**config.mk**
```make
export PLATFORM = ihp-sg13g2
export DESIGN_NAME = mux_pkt_arbiter
export DESIGN_NICKNAME = d
export VERILOG_FILES = /design/src/rtl/mux_pkt_arbiter.sv
export SDC_FILE = /design/constraint.sdc
export NUM_CORES = 1
export LEC_CHECK = 0
export BUFFER_PORTS_ARGS = -buffer_cell sg13g2_buf_2
export CORE_MARGIN = 20
export CORE_UTILIZATION = 30
export CTS_CLUSTER_DIAMETER = 30
export DETAILED_ROUTE_END_ITERATION = 10
export GPL_ROUTABILITY_DRIVEN = 0
export GPL_TIMING_DRIVEN = 0
export PLACE_DENSITY = 0.55
export SKIP_CTS_REPAIR_TIMING = 1
export SLEW_MARGIN = 25
export SYNTH_ARGS = -nofsm -noshare
export SYNTH_HDL_FRONTEND = slang
export SYNTH_SLANG_ARGS = --single-unit
```
**constraint.sdc**
```tcl
create_clock -name clk -period 1.15 [get_ports clk]
set_input_delay 0.0575 -clock clk [delete_from_list [all_inputs] [get_ports clk]]
set_output_delay 0.0575 -clock clk [all_outputs]
set_load 0.01 [all_outputs]
```
**src/rtl/mux_pkt_arbiter.sv**
```systemverilog
// Packet arbiter for a 2:1 router output mux: grants on HEAD, holds the grant until TAIL
// is accepted, alternates round-robin between packets and force-releases a stalled lock.
module mux_pkt_arbiter #(
  parameter int              TYPEW     = 2,
  parameter logic [TYPEW-1:0] TYPE_HEAD = 2'b01,
  parameter logic [TYPEW-1:0] TYPE_DATA = 2'b10,
  parameter logic [TYPEW-1:0] TYPE_TAIL = 2'b11,
  parameter int              TIMEOUT   = 16,
  parameter int              CNTW      = 8
) (
  input  logic             clk,
  input  logic             rst_,
  input  logic             ivalid_0,
  input  logic [TYPEW-1:0] itype_0,
  input  logic             ivalid_1,
  input  logic [TYPEW-1:0] itype_1,
  input  logic             ordy,
  output logic [1:0]       sel,
  output logic             ack_0,
  output logic             ack_1,
  output logic             busy,
  output logic             tout
);

  typedef enum logic {IDLE = 1'b0, LOCK = 1'b1} state_t;

  localparam logic [CNTW-1:0] CNT_LAST = (TIMEOUT == 0) ? {CNTW{1'b0}} : CNTW'(TIMEOUT - 1);
  localparam logic [CNTW-1:0] CNT_MAX  = {CNTW{1'b1}};
  localparam logic [CNTW-1:0] CNT_ONE  = {{(CNTW-1){1'b0}}, 1'b1};

  state_t          state_r, state_s;
  logic            grant_r, grant_s;
  logic            rr_r, rr_s;
  logic [CNTW-1:0] cnt_r, cnt_s;
  logic [1:0]      sel_s;
  logic            busy_s, tout_s;

  logic             cand_0_s, cand_1_s;
  logic             ivalid_g_s, ack_g_s;
  logic [TYPEW-1:0] itype_g_s, ftype_g_s;

  // Granted-port view and combinational flit acceptance.
  always_comb begin
    cand_0_s   = ivalid_0 & (itype_0 == TYPE_HEAD);
    cand_1_s   = ivalid_1 & (itype_1 == TYPE_HEAD);
    ivalid_g_s = grant_r ? ivalid_1 : ivalid_0;
    itype_g_s  = grant_r ? itype_1 : itype_0;
    // A repeated HEAD inside a locked packet is just payload.
    if (itype_g_s == TYPE_HEAD) begin
      ftype_g_s = TYPE_DATA;
    end else begin
      ftype_g_s = itype_g_s;
    end
    ack_g_s = (state_r == LOCK) & ivalid_g_s & ordy;
  end

  assign ack_0 = ack_g_s & ~grant_r;
  assign ack_1 = ack_g_s &  grant_r;

  // Next-state, grant, round-robin pointer, stall counter and registered outputs.
  always_comb begin
    state_s = state_r;
    grant_s = grant_r;
    rr_s    = rr_r;
    cnt_s   = cnt_r;
    sel_s   = sel;
    busy_s  = busy;
    tout_s  = 1'b0;
    case (state_r)
      IDLE: begin
        cnt_s = {CNTW{1'b0}};
        if (cand_0_s | cand_1_s) begin
          grant_s = (cand_0_s & cand_1_s) ? rr_r : cand_1_s;
          state_s = LOCK;
          sel_s   = grant_s ? 2'b10 : 2'b01;
          busy_s  = 1'b1;
        end else begin
          sel_s  = 2'b00;
          busy_s = 1'b0;
        end
      end
      LOCK: begin
        if (ack_g_s) begin
          cnt_s = {CNTW{1'b0}};
          if (ftype_g_s == TYPE_TAIL) begin
            state_s = IDLE;
            sel_s   = 2'b00;
            busy_s  = 1'b0;
            rr_s    = ~grant_r;
          end else begin
            state_s = LOCK;
          end
        end else if ((TIMEOUT != 0) && (cnt_r == CNT_LAST)) begin
          state_s = IDLE;
          sel_s   = 2'b00;
          busy_s  = 1'b0;
          rr_s    = ~grant_r;
          cnt_s   = {CNTW{1'b0}};
          tout_s  = 1'b1;
        end else if (cnt_r != CNT_MAX) begin
          cnt_s = cnt_r + CNT_ONE;
        end else begin
          cnt_s = cnt_r;
        end
      end
      default: begin
        state_s = IDLE;
        sel_s   = 2'b00;
        busy_s  = 1'b0;
        cnt_s   = {CNTW{1'b0}};
      end
    endcase
  end

  // State and output registers with synchronous active-low reset.
  always_ff @(posedge clk) begin
    if (!rst_) begin
      state_r <= IDLE;
      grant_r <= 1'b0;
      rr_r    <= 1'b0;
      cnt_r   <= {CNTW{1'b0}};
      sel     <= 2'b00;
      busy    <= 1'b0;
      tout    <= 1'b0;
    end else begin
      state_r <= state_s;
      grant_r <= grant_s;
      rr_r    <= rr_s;
      cnt_r   <= cnt_s;
      sel     <= sel_s;
      busy    <= busy_s;
      tout    <= tout_s;
    end
  end

endmodule

```
Word level (Yosys, flattened, before mapping)
Cells that the tools add are included.
- register bits after elaboration: 15
- bitwise operators: 11
- equality and inequality tests: 10
- reduce and logical (&&, ||, !) cells: 5
- $add $sub $neg: 1
- mux-type cells: 27
- operators by type and width (cell ; number):
    $mux W8 ; 3
    $pmux W8 S2 ; 1
    $mux W2 ; 7
    $mux W1 ; 13
    $add A8 B1 Y8 const B ; 1
    $eq A8 B4 Y1 const B ; 1
    $ne A8 B8 Y1 const B ; 1
    $and A1 B1 Y1 ; 7
    $eq A2 B1 Y1 const B ; 3
    $ne A4 B1 Y1 const B ; 1
    $pmux W1 S2 ; 2
    $pmux W2 S2 ; 1
    $reduce_and A2 Y1 ; 2
    $ne A3 B1 Y1 const B ; 1
    $ne A3 B2 Y1 const B ; 1
    $not A1 Y1 ; 3
    $reduce_and A3 Y1 ; 1
    $reduce_or A3 Y1 ; 1
    $eq A2 B2 Y1 const B ; 1
    $ne A2 B1 Y1 const B ; 1
    $reduce_bool A2 Y1 ; 1
    $or A1 B1 Y1 ; 1

Longest topological paths before layout
Gate-level depths: netlist of run 1.
- depth in word-level cells: 7
- gate-level depth with buffers: 4
- mapped depth without buffers: 4

Least setup slack after synthesis of run 1
No wires, ideal clock.
- path type: flip-flop to flip-flop
- start point: reg cnt_r[4]
- end point: reg rr_r
- period minus slack after synthesis: 0.918 ns
- setup slack: 0.232 ns
- path buffers: 0
- cell stages (with the launch flop): 5
- data arrival time: 0.796 ns
- cells stage by stage: dfrbpq_1 > nor4_2 > a22oi_1 > nor4_1 > mux2_1
- word-level cells in the longest chain between the ends: 3
- RTL lines (what ; line ; source):
    start: declaration ; 34 ; logic [CNTW-1:0] cnt_r, cnt_s;
    start signal: assignment ; 121 ; cnt_r <= {CNTW{1'b0}};
    start signal: assignment ; 129 ; cnt_r <= cnt_s;
    $eq A8 B4 Y1 ; 93 ; end else if ((TIMEOUT != 0) && (cnt_r == CNT_LAST)) begin
    $reduce_bool A2 Y1 (no source line) ; - ;
    $reduce_and A3 Y1 (no source line) ; - ;
    end signal: assignment ; 128 ; rr_r <= rr_s;
    end: declaration ; 33 ; logic rr_r, rr_s;
No other way between the ends.
A chain may end at the register's enable or synchronous reset.

Final worst setup path of run 1
Ends and elaborated chain as after synthesis.

==> run summary, run 1 <==
Cell Count Post-Placement - 120
Wirelength per Cell - 19.5 µm
DRT iter0 DRCs - 30
antenna violations before repair - 0
clock share of power - 26.1%
crit path time final - 1020 ps
Mapped Cells - 91
Die H - 110 µm
Clock Latency Late Sink - 180 ps
Pre-antenna DRT Iters - 4
post-synthesis sequential area ratio - 49.8%
final hold vios - 0
part of the power in combinational logic - 5.8%
Setup TNS Final - 0 ps
Reg area - 735 µm²
gr busiest metal - Metal2
Well-Tap Cells - 0
largest net degree at the start of global routing - 9
DRT Wirelength - 2480 µm
I/O pins - 15
critical-path cell list - nor4_2, a22oi_1, nor4_1, mux2_1
Max Cap Violations - 0
flops & latches, synth - 15
maximum VDD drop - 3.72 mV
startpoint type of the worst setup path - flop
port bufs - 14
CTS Sinks - 15
Final setup viols - 0
gr ovfl total - 0
RSZ-0062 raised after global routing - false
required time of the critical path - 1220 ps
outcome - finished, final reports clean
Die Wd - 110 µm
Die ar. - 0.0121 mm²
Crit Path Max Fanout - 7
Slowest cell on crit path - dfrbpq_1
Post-Syn Area per Cell - 16.2 µm²
pwr dens - 594 mW/mm²
CP Class - reg -> reg
Sw Pwr - 0.160 mW
# rows - 17
YS warnings - 1
via count - 731
Reg clk slew, reported paths - 40 ps
leakage - 170 nW
Hold WC Path Type - in -> reg
Slew Viols, Final - 0
clock root buffer - buf_4
first-pass GRT wire length - 4050 µm
GR Metal2 Demand/Resource - 7.54%
Clock Skew - 3.35 ps
CTS tree - built
Sw Ratio - 15.0%
Arrival @ worst endpoint - 1090 ps
gr usage total - 3.16%
Syn Std Cell Area - 0.00148 mm²
dpl ws - 89.0 ps
# nets final - 137
R2R setup slack - 130 ps
max-fanout violation count - 0
# diodes - 0
max incr delay on CP - 240 ps
Pint - 0.908 mW
area grow syn2layout - 21.9%
area occupied by multi-input gates - 711 µm²
Yosys cell types - 25
remaining routing DRC violations - 0
CTS H-tree depth - 2
core outline area - 0.00447 mm²
vias per cell - 5.76
worst slew pin tran - 305 ps
period utilization - 88.5%
initial core utilization - 33.0%
GRT Metal3 Usage - 5.35%
ratio of cells with drive above 1 in the final layout - 22.0%
Crit. End Element - flop
fmax - 983 MHz
Layout Cells excl Fill - 127
final worst setup slack - 133 ps
Inserted Clock Buffers - 5
Global Route Metal4 Usage - 0%
Max-slew headroom - 87.9%
Post-DP HPWL - 1960 µm
Fillers - 297
Sequential Power Share - 68.1%
cell family with most CP delay - simple AND/OR/NAND/NOR gates
ANT nets after route - 0
vias in the first global route - 741
Worst Path Buf+Inv - 0
Clock Tree Buf Depth - 2
## routing by layer
metal,up-vias,routed length (µm)
Metal3,15,1180
Metal2,325,1260
Metal1,391,-
Metal4,0,37
Metal5,-,0
## state kept, by name (all words and copies together) (netlist names)
signal / count
grant_r: 1
sel: 2
tout: 1
cnt_r: 8
state_r: 1
busy: 1
rr_r: 1
## synth_stat cells
master     n  area, µm²
nand2_1    8       58.1
nor4_2     1       21.8
and4_2     2       32.7
nand2b_1   2       18.1
o21ai_1    6       54.4
nor3_2     2       32.7
mux2_1     3       54.4
nor3_1     5       45.4
nor4_1     2       21.8
dfrbpq_1  15        735
nor2_1    15        109
nand4_1    1       10.9
inv_1      4       21.8
or2_1      1       9.07
tiehi      1       7.26
a221oi_1   2       29.0
nand2_2    2       21.8
a22oi_1    2       21.7
a21o_1     1       12.7
a21oi_1    5       45.4
a21oi_2    1       14.5
nor2b_1    3       27.2
and2_1     2       18.1
nand3b_1   2       25.4
nand3_1    3       27.2
## cell families after synthesis
| group | Yosys count | share of synthesized area (%) |
|---|---|---|
| AOI/OAI and AO/OA | 17 | 12.0 |
| DFF | 15 | 49.8 |
| buffers and inverters | 4 | 1.48 |
| other | 1 | 0.492 |
| muxes | 3 | 3.69 |
| and+or+nand+nor | 51 | 32.5 |
## layout by cell type, fill, tap and decap left out, types with 3 or more instances in the layout
cell,Yosys,layout
nor2b_1,3,3
o21ai_1,6,6
a21oi_1,5,5
nand2_1,8,8
buf_2,0,15
buf_4,0,5
nor2_1,15,15
nand3_1,3,3
dfrbpq_1,15,15
nor3_1,5,5
mux2_1,3,3
tiehi,1,15
inv_1,4,5
## power by group through the flow
stage	Combinational (mW)	Sequential, mW	Clock, mW
global route	0.0697	0.727	0.319
CTS	0.0595	0.727	0.290
floorplan	0.0343	0.734	0
global placement	0.0573	0.734	0
finish	0.0620	0.728	0.279
detailed placement	0.0591	0.735	0
## path summary, 6_finish.rpt
| check | start | to | depth (start not counted) |
|---|---|---|---|
| hold / removal | rst_ | cnt_r[7] | 3 |
| setup / recovery | cnt_r[4] | rr_r | 4 |
| setup reg to reg | cnt_r[4] | rr_r | 4 |
| hold reg to reg | busy | busy | 2 |
## worst min-delay path, cell delays in order
cell and delay, ps:
buf_2 90, nand2_2 40, nor2_1 40
## area by class of cell
cell class                      count  share of cell area (%)
Clock inverter                      1                   0.303
Multi-Input combinational cell     71                    39.6
Timing Repair Buffer               16                    7.97
Inverter                            4                    1.21
Sequential cell                    15                    40.9
Tie cell                           15                    6.05
Clock buffer                        5                    4.04
## through the flow
| stage | hold slack [ps] | utilization, % | instance area (µm²) | power [mW] |
|---|---|---|---|---|
| floorplan | 156 | - | 1580 | 0.768 |
| global placement | 281 | 38.1 | 1700 | 0.792 |
| detailed placement | 269 | 38.3 | 1710 | 0.794 |
| CTS | 75.0 | 40.0 | 1790 | 1.08 |
| global route | 80.5 | 40.2 | 1800 | 1.12 |
| finish | 78.5 | 40.2 | 1800 | 1.07 |
No activity file was read; power rests on OpenSTA's default activity.
==> run 2, diff against run 1 <==
--- a/config.mk
+++ b/config.mk
@@ -12,7 +12,7 @@
 export DETAILED_ROUTE_END_ITERATION = 10
 export GPL_ROUTABILITY_DRIVEN = 0
 export GPL_TIMING_DRIVEN = 0
-export PLACE_DENSITY = 0.55
+export PLACE_DENSITY = 0.57
 export SKIP_CTS_REPAIR_TIMING = 1
 export SLEW_MARGIN = 25
 export SYNTH_ARGS = -nofsm -noshare
==> constraint.sdc (replaced) <==
create_clock -name clk -period 0.87 [get_ports clk]
set_input_delay 0.0435 -clock clk [delete_from_list [all_inputs] [get_ports clk]]
set_output_delay 0.0435 -clock clk [all_outputs]
set_load 0.01 [all_outputs]
==> run summary, run 2 (synthesis gave the netlist of run 1 again) <==
area grow syn2layout - 35.1%
worst flop-to-flop path endpoint - sel[1]
initial core utilization - 33.0%
Max-slew headroom - 93.0%
Metal2 Wirelength - 1420 µm
critical-path cell list - and4_2, nand2_2, a221oi_1, buf_2, o21ai_1
R2R setup slack - -60 ps
maximum VDD drop - 4.80 mV
vias per cell - 5.33
Hold WC Path Type - in -> reg
Setup TNS Final - -270 ps
Arrival @ worst endpoint - 990 ps
Max Cap Violations - 0
worst slew pin tran - 176 ps
total power - 1.47 mW
required time of the critical path - 930 ps
Crit. End Element - flop
Die H - 110 µm
via count - 751
Pint - 1.24 mW
wire length on Metal4 - 39 µm
DRT iter0 DRCs - 28
Wirelength per Cell - 19.1 µm
hold worst-path end - cnt_r[7]
FF-to-FF Start - cnt_r[1]
DRT Wirelength - 2700 µm
gr ovfl total - 0
Reg clk slew, reported paths - 40 ps
ANT nets after route - 0
Sequential Power Share - 65.5%
largest reg by FF count - cnt_r
Post-DP HPWL - 1960 µm
max incr delay on CP - 210 ps
CTS tree - built
port bufs - 14
Sw Ratio - 15.9%
vias in the first global route - 719
max reg flops - 8
fmax - 1070 MHz
startpoint type of the worst setup path - flop
leakage - 163 nW
cell depth of the worst flop-to-flop path - 5
Slew Viols, Final - 0
clock share of power - 28.0%
first-pass GRT wire length - 4190 µm
Die ar. - 0.0121 mm²
Crit Path Max Fanout - 6
crit path time final - 930 ps
Die Wd - 110 µm
Inserted Clock Buffers - 5
period utilization - 107%
part of the power in combinational logic - 6.5%
Slowest cell on crit path - dfrbpq_2
Clock Latency Late Sink - 180 ps
antenna violations before repair - 0
Sw Pwr - 0.233 mW
Hold Crit Start - rst_
gr usage total - 3.29%
Well-Tap Cells - 0
Clock Tree Buf Depth - 2
# rows - 17
# nets final - 149
RSZ-0062 raised after global routing - true
CTS Sinks - 15
clock root buffer - buf_4
pwr dens - 737 mW/mm²
area of placed instances - 0.00173 mm²
Pre-antenna DRT Iters - 4
CP Launch Point - cnt_r[1]
largest registers - cnt_r (8), sel (2)
remaining routing DRC violations - 0
largest net degree at the start of global routing - 9
violated checks - negative setup slack
Clock Skew - 4.67 ps
CTS H-tree depth - 2
Metal3 WL post-DR - 1240 µm
WHS Path Cells - 3
hold_ws - 68.5 ps
ratio of cells with drive above 1 in the final layout - 34.0%
core outline area - 0.00447 mm²
most frequent cells in the layout - 15 x tiehi, 15 x buf_2, 13 x buf_1
outcome - finished with violations
I/O pins - 15
design area - 0.00199 mm²
max-fanout violation count - 0
# diodes - 0
CP Class - reg -> reg
final hold vios - 0
Final setup viols - 6
final worst setup slack - -60.4 ps
run 2: cell count changes in the layout (fill, tap and decap cells not counted):
cell      change
buf_8         +1
nor3_1        -3
nor4_1        -1
a21oi_1       -1
nor3_2        +3
dfrbpq_2      +9
dfrbpq_1      -9
a21oi_2       +1
buf_4         +1
nor2_2        +4
nor2_1        -4
buf_1        +12
nor4_2        +1
run 2: area by class of cell:
class,instances,area (µm²)
tie cells,15,109
fillers,278,2480
repair buffers,28,254
inverters,4,21.8
clock buffers,7,87.1
flip-flops and latches,15,751
clock inverters,1,5.44
multi-input cells,71,764
run 2: layer usage:
layer | global-route usage (%) | up-vias | part of all wire [%]
Metal1 | - | 418 | -
Metal2 | 8.21 | 321 | 53
Metal3 | 5.32 | 12 | 46
Metal4 | 0 | 0 | 1.4
Metal5 | 0 | - | 0
run 2: stage by stage:
stage          cells  util [%]  worst slack [ps]
3_3_place_gp     119      38.5              -199
4_1_cts          128      40.8              -236
3_5_place_dp     120      38.7              -227
6_report         141      44.5             -60.4
2_1_floorplan    105         -             -25.4
5_1_grt          141      44.5              -117
run 2: how the worst max path moves through the flow:
stage / to / slack, ps
6_report: sel[1] / -60
5_1_grt: sel[0] / -120
4_1_cts: state_r / -240
3_5_place_dp: state_r / -230
3_3_place_gp: state_r / -200
2_1_floorplan: state_r / -30
run 2: power groups by stage:
stage	clock (mW)	combinational, mW	sequential (mW)
after floorplan	0	0.0464	0.971
after detailed placement	0	0.0798	0.972
after CTS	0.426	0.0803	0.962
after global placement	0	0.0773	0.972
after global routing	0.461	0.106	0.962
final	0.411	0.0955	0.963
run 2: critical path: cells and delay by family, from the launching register on:
kind,cells,cell delay [ps]
AO/OA/AOI/OAI,2,190
flip-flops,1,210
AND/OR/NAND/NOR,2,260
buffers and inverters,1,140
==> run 3, diff against run 2 <==
--- a/config.mk
+++ b/config.mk
@@ -6,13 +6,15 @@
 export NUM_CORES = 1
 export LEC_CHECK = 0
 export BUFFER_PORTS_ARGS = -buffer_cell sg13g2_buf_2
+export CELL_PAD_IN_SITES_DETAIL_PLACEMENT = 1
+export CELL_PAD_IN_SITES_GLOBAL_PLACEMENT = 2
 export CORE_MARGIN = 20
 export CORE_UTILIZATION = 30
 export CTS_CLUSTER_DIAMETER = 30
 export DETAILED_ROUTE_END_ITERATION = 10
 export GPL_ROUTABILITY_DRIVEN = 0
 export GPL_TIMING_DRIVEN = 0
-export PLACE_DENSITY = 0.57
+export PLACE_DENSITY = 0.77
 export SKIP_CTS_REPAIR_TIMING = 1
 export SLEW_MARGIN = 25
 export SYNTH_ARGS = -nofsm -noshare
==> run summary, run 3 (synthesis gave the netlist of run 1 again) <==
Wirelength per Cell - 21.6 µm
Final setup viols - 11
Worst Path Buf+Inv - 1
ANT nets after route - 0
Reg clk slew, reported paths - 40 ps
leakage - 147 nW
Final Util - 44.6%
Cell Count Post-Placement - 120
Clock Tree Buf Depth - 2
ratio of cells with drive above 1 in the final layout - 35.0%
DRT iter0 DRCs - 22
initial core utilization - 33.0%
Die ar. - 0.0121 mm²
outcome - finished with violations
Crit Path Max Fanout - 4
Reg area - 751 µm²
Post-DP HPWL - 2240 µm
vias in the first global route - 747
final worst setup slack - -76.2 ps
Slowest cell on crit path - and4_2
largest reg by FF count - cnt_r
final hold vios - 0
critical-path cell list - and4_2, nand2_2, a221oi_1, buf_2, o21ai_1
port bufs - 14
CTS H-tree depth - 2
max reg flops - 8
Fillers - 339
Max Cap Violations - 0
Crit. End Element - flop
# rows - 17
cell family with most CP delay - simple AND/OR/NAND/NOR gates
Well-Tap Cells - 0
startpoint type of the worst setup path - flop
Die Wd - 110 µm
required time of the critical path - 930 ps
vias per cell - 5.31
design area - 0.00200 mm²
# diodes - 0
Clock Latency Late Sink - 180 ps
CP Class - reg -> reg
CTS Sinks - 15
core outline area - 0.00447 mm²
area grow syn2layout - 35.3%
violated checks - negative setup slack
R2R setup slack - -80 ps
Arrival @ worst endpoint - 1010 ps
Max-slew headroom - 93.2%
max incr delay on CP - 220 ps
Die H - 110 µm
largest net degree at the start of global routing - 9
CTS tree - built
worst slew pin tran - 169 ps
antenna violations before repair - 0
RSZ-0062 raised after global routing - true
commonest non-fill, non-tap cell in the layout - buf_2
Slew Viols, Final - 0
Pre-antenna DRT Iters - 4
crit path time final - 946 ps
pwr dens - 731 mW/mm²
gr usage total - 3.39%
period utilization - 109%
Inserted Clock Buffers - 5
Clock Skew - 5.99 ps
total power - 1.46 mW
remaining routing DRC violations - 0
area occupied by multi-input gates - 773 µm²
area of placed instances - 0.00173 mm²
clock root buffer - buf_4
I/O pins - 15
Layout Cells excl Fill - 140
largest registers - cnt_r (8), sel (2)
via count - 743
Hold WC Path Type - in -> reg
maximum VDD drop - 2.75 mV
first-pass GRT wire length - 4490 µm
fmax - 1060 MHz
most frequent cells in the layout - 16 x buf_2, 15 x tiehi, 14 x nor2_1
# nets final - 149
gr ovfl total - 0
max-fanout violation count - 0
DRT Wirelength - 3020 µm
run 3: cell count changes in the layout (fill, tap and decap cells not counted), sizes merged:
cell and change:
buf -1
run 3: path summary, 6_finish.rpt:
check        startpoint  endpoint  cells past startpoint
max            cnt_r[3]    sel[0]                      5
min                rst_      busy                      3
max reg2reg    cnt_r[3]    sel[0]                      5
min reg2reg        busy      busy                      2
run 3: worst min-delay path, stage by stage:
cell and delay, ps:
buf_2 90, nand2_1 50, o21ai_1 60
run 3: layout make-up:
type / instances / share of cell area (%)
multi-input combinational: 71 / 38.7
inverter: 4 / 1.09
clock inverter: 1 / 0.273
clock buffer: 6 / 4.00
timing repair buffer: 28 / 12.8
sequential: 15 / 37.6
tie: 15 / 5.45
run 3: per-stage QoR:
step	setup TNS (ps)	hold slack, ps	worst slack [ps]
2_1_floorplan	-89.7	142	-25.4
3_3_place_gp	-1570	269	-211
3_5_place_dp	-1930	242	-220
4_1_cts	-2100	47.8	-225
5_1_grt	-1110	81.9	-122
6_report	-469	89.3	-76.2
run 3: power breakdown:
group	switching, mW	internal [mW]
Combinational	0.0546	0.0416
Clock	0.174	0.227
Sequential	0.00805	0.954
run 3: per-layer routing:
layer,global-route usage (%),wire length (µm)
Metal5,0,0
Metal4,0,14
Metal3,6.20,1410
Metal2,7.50,1600
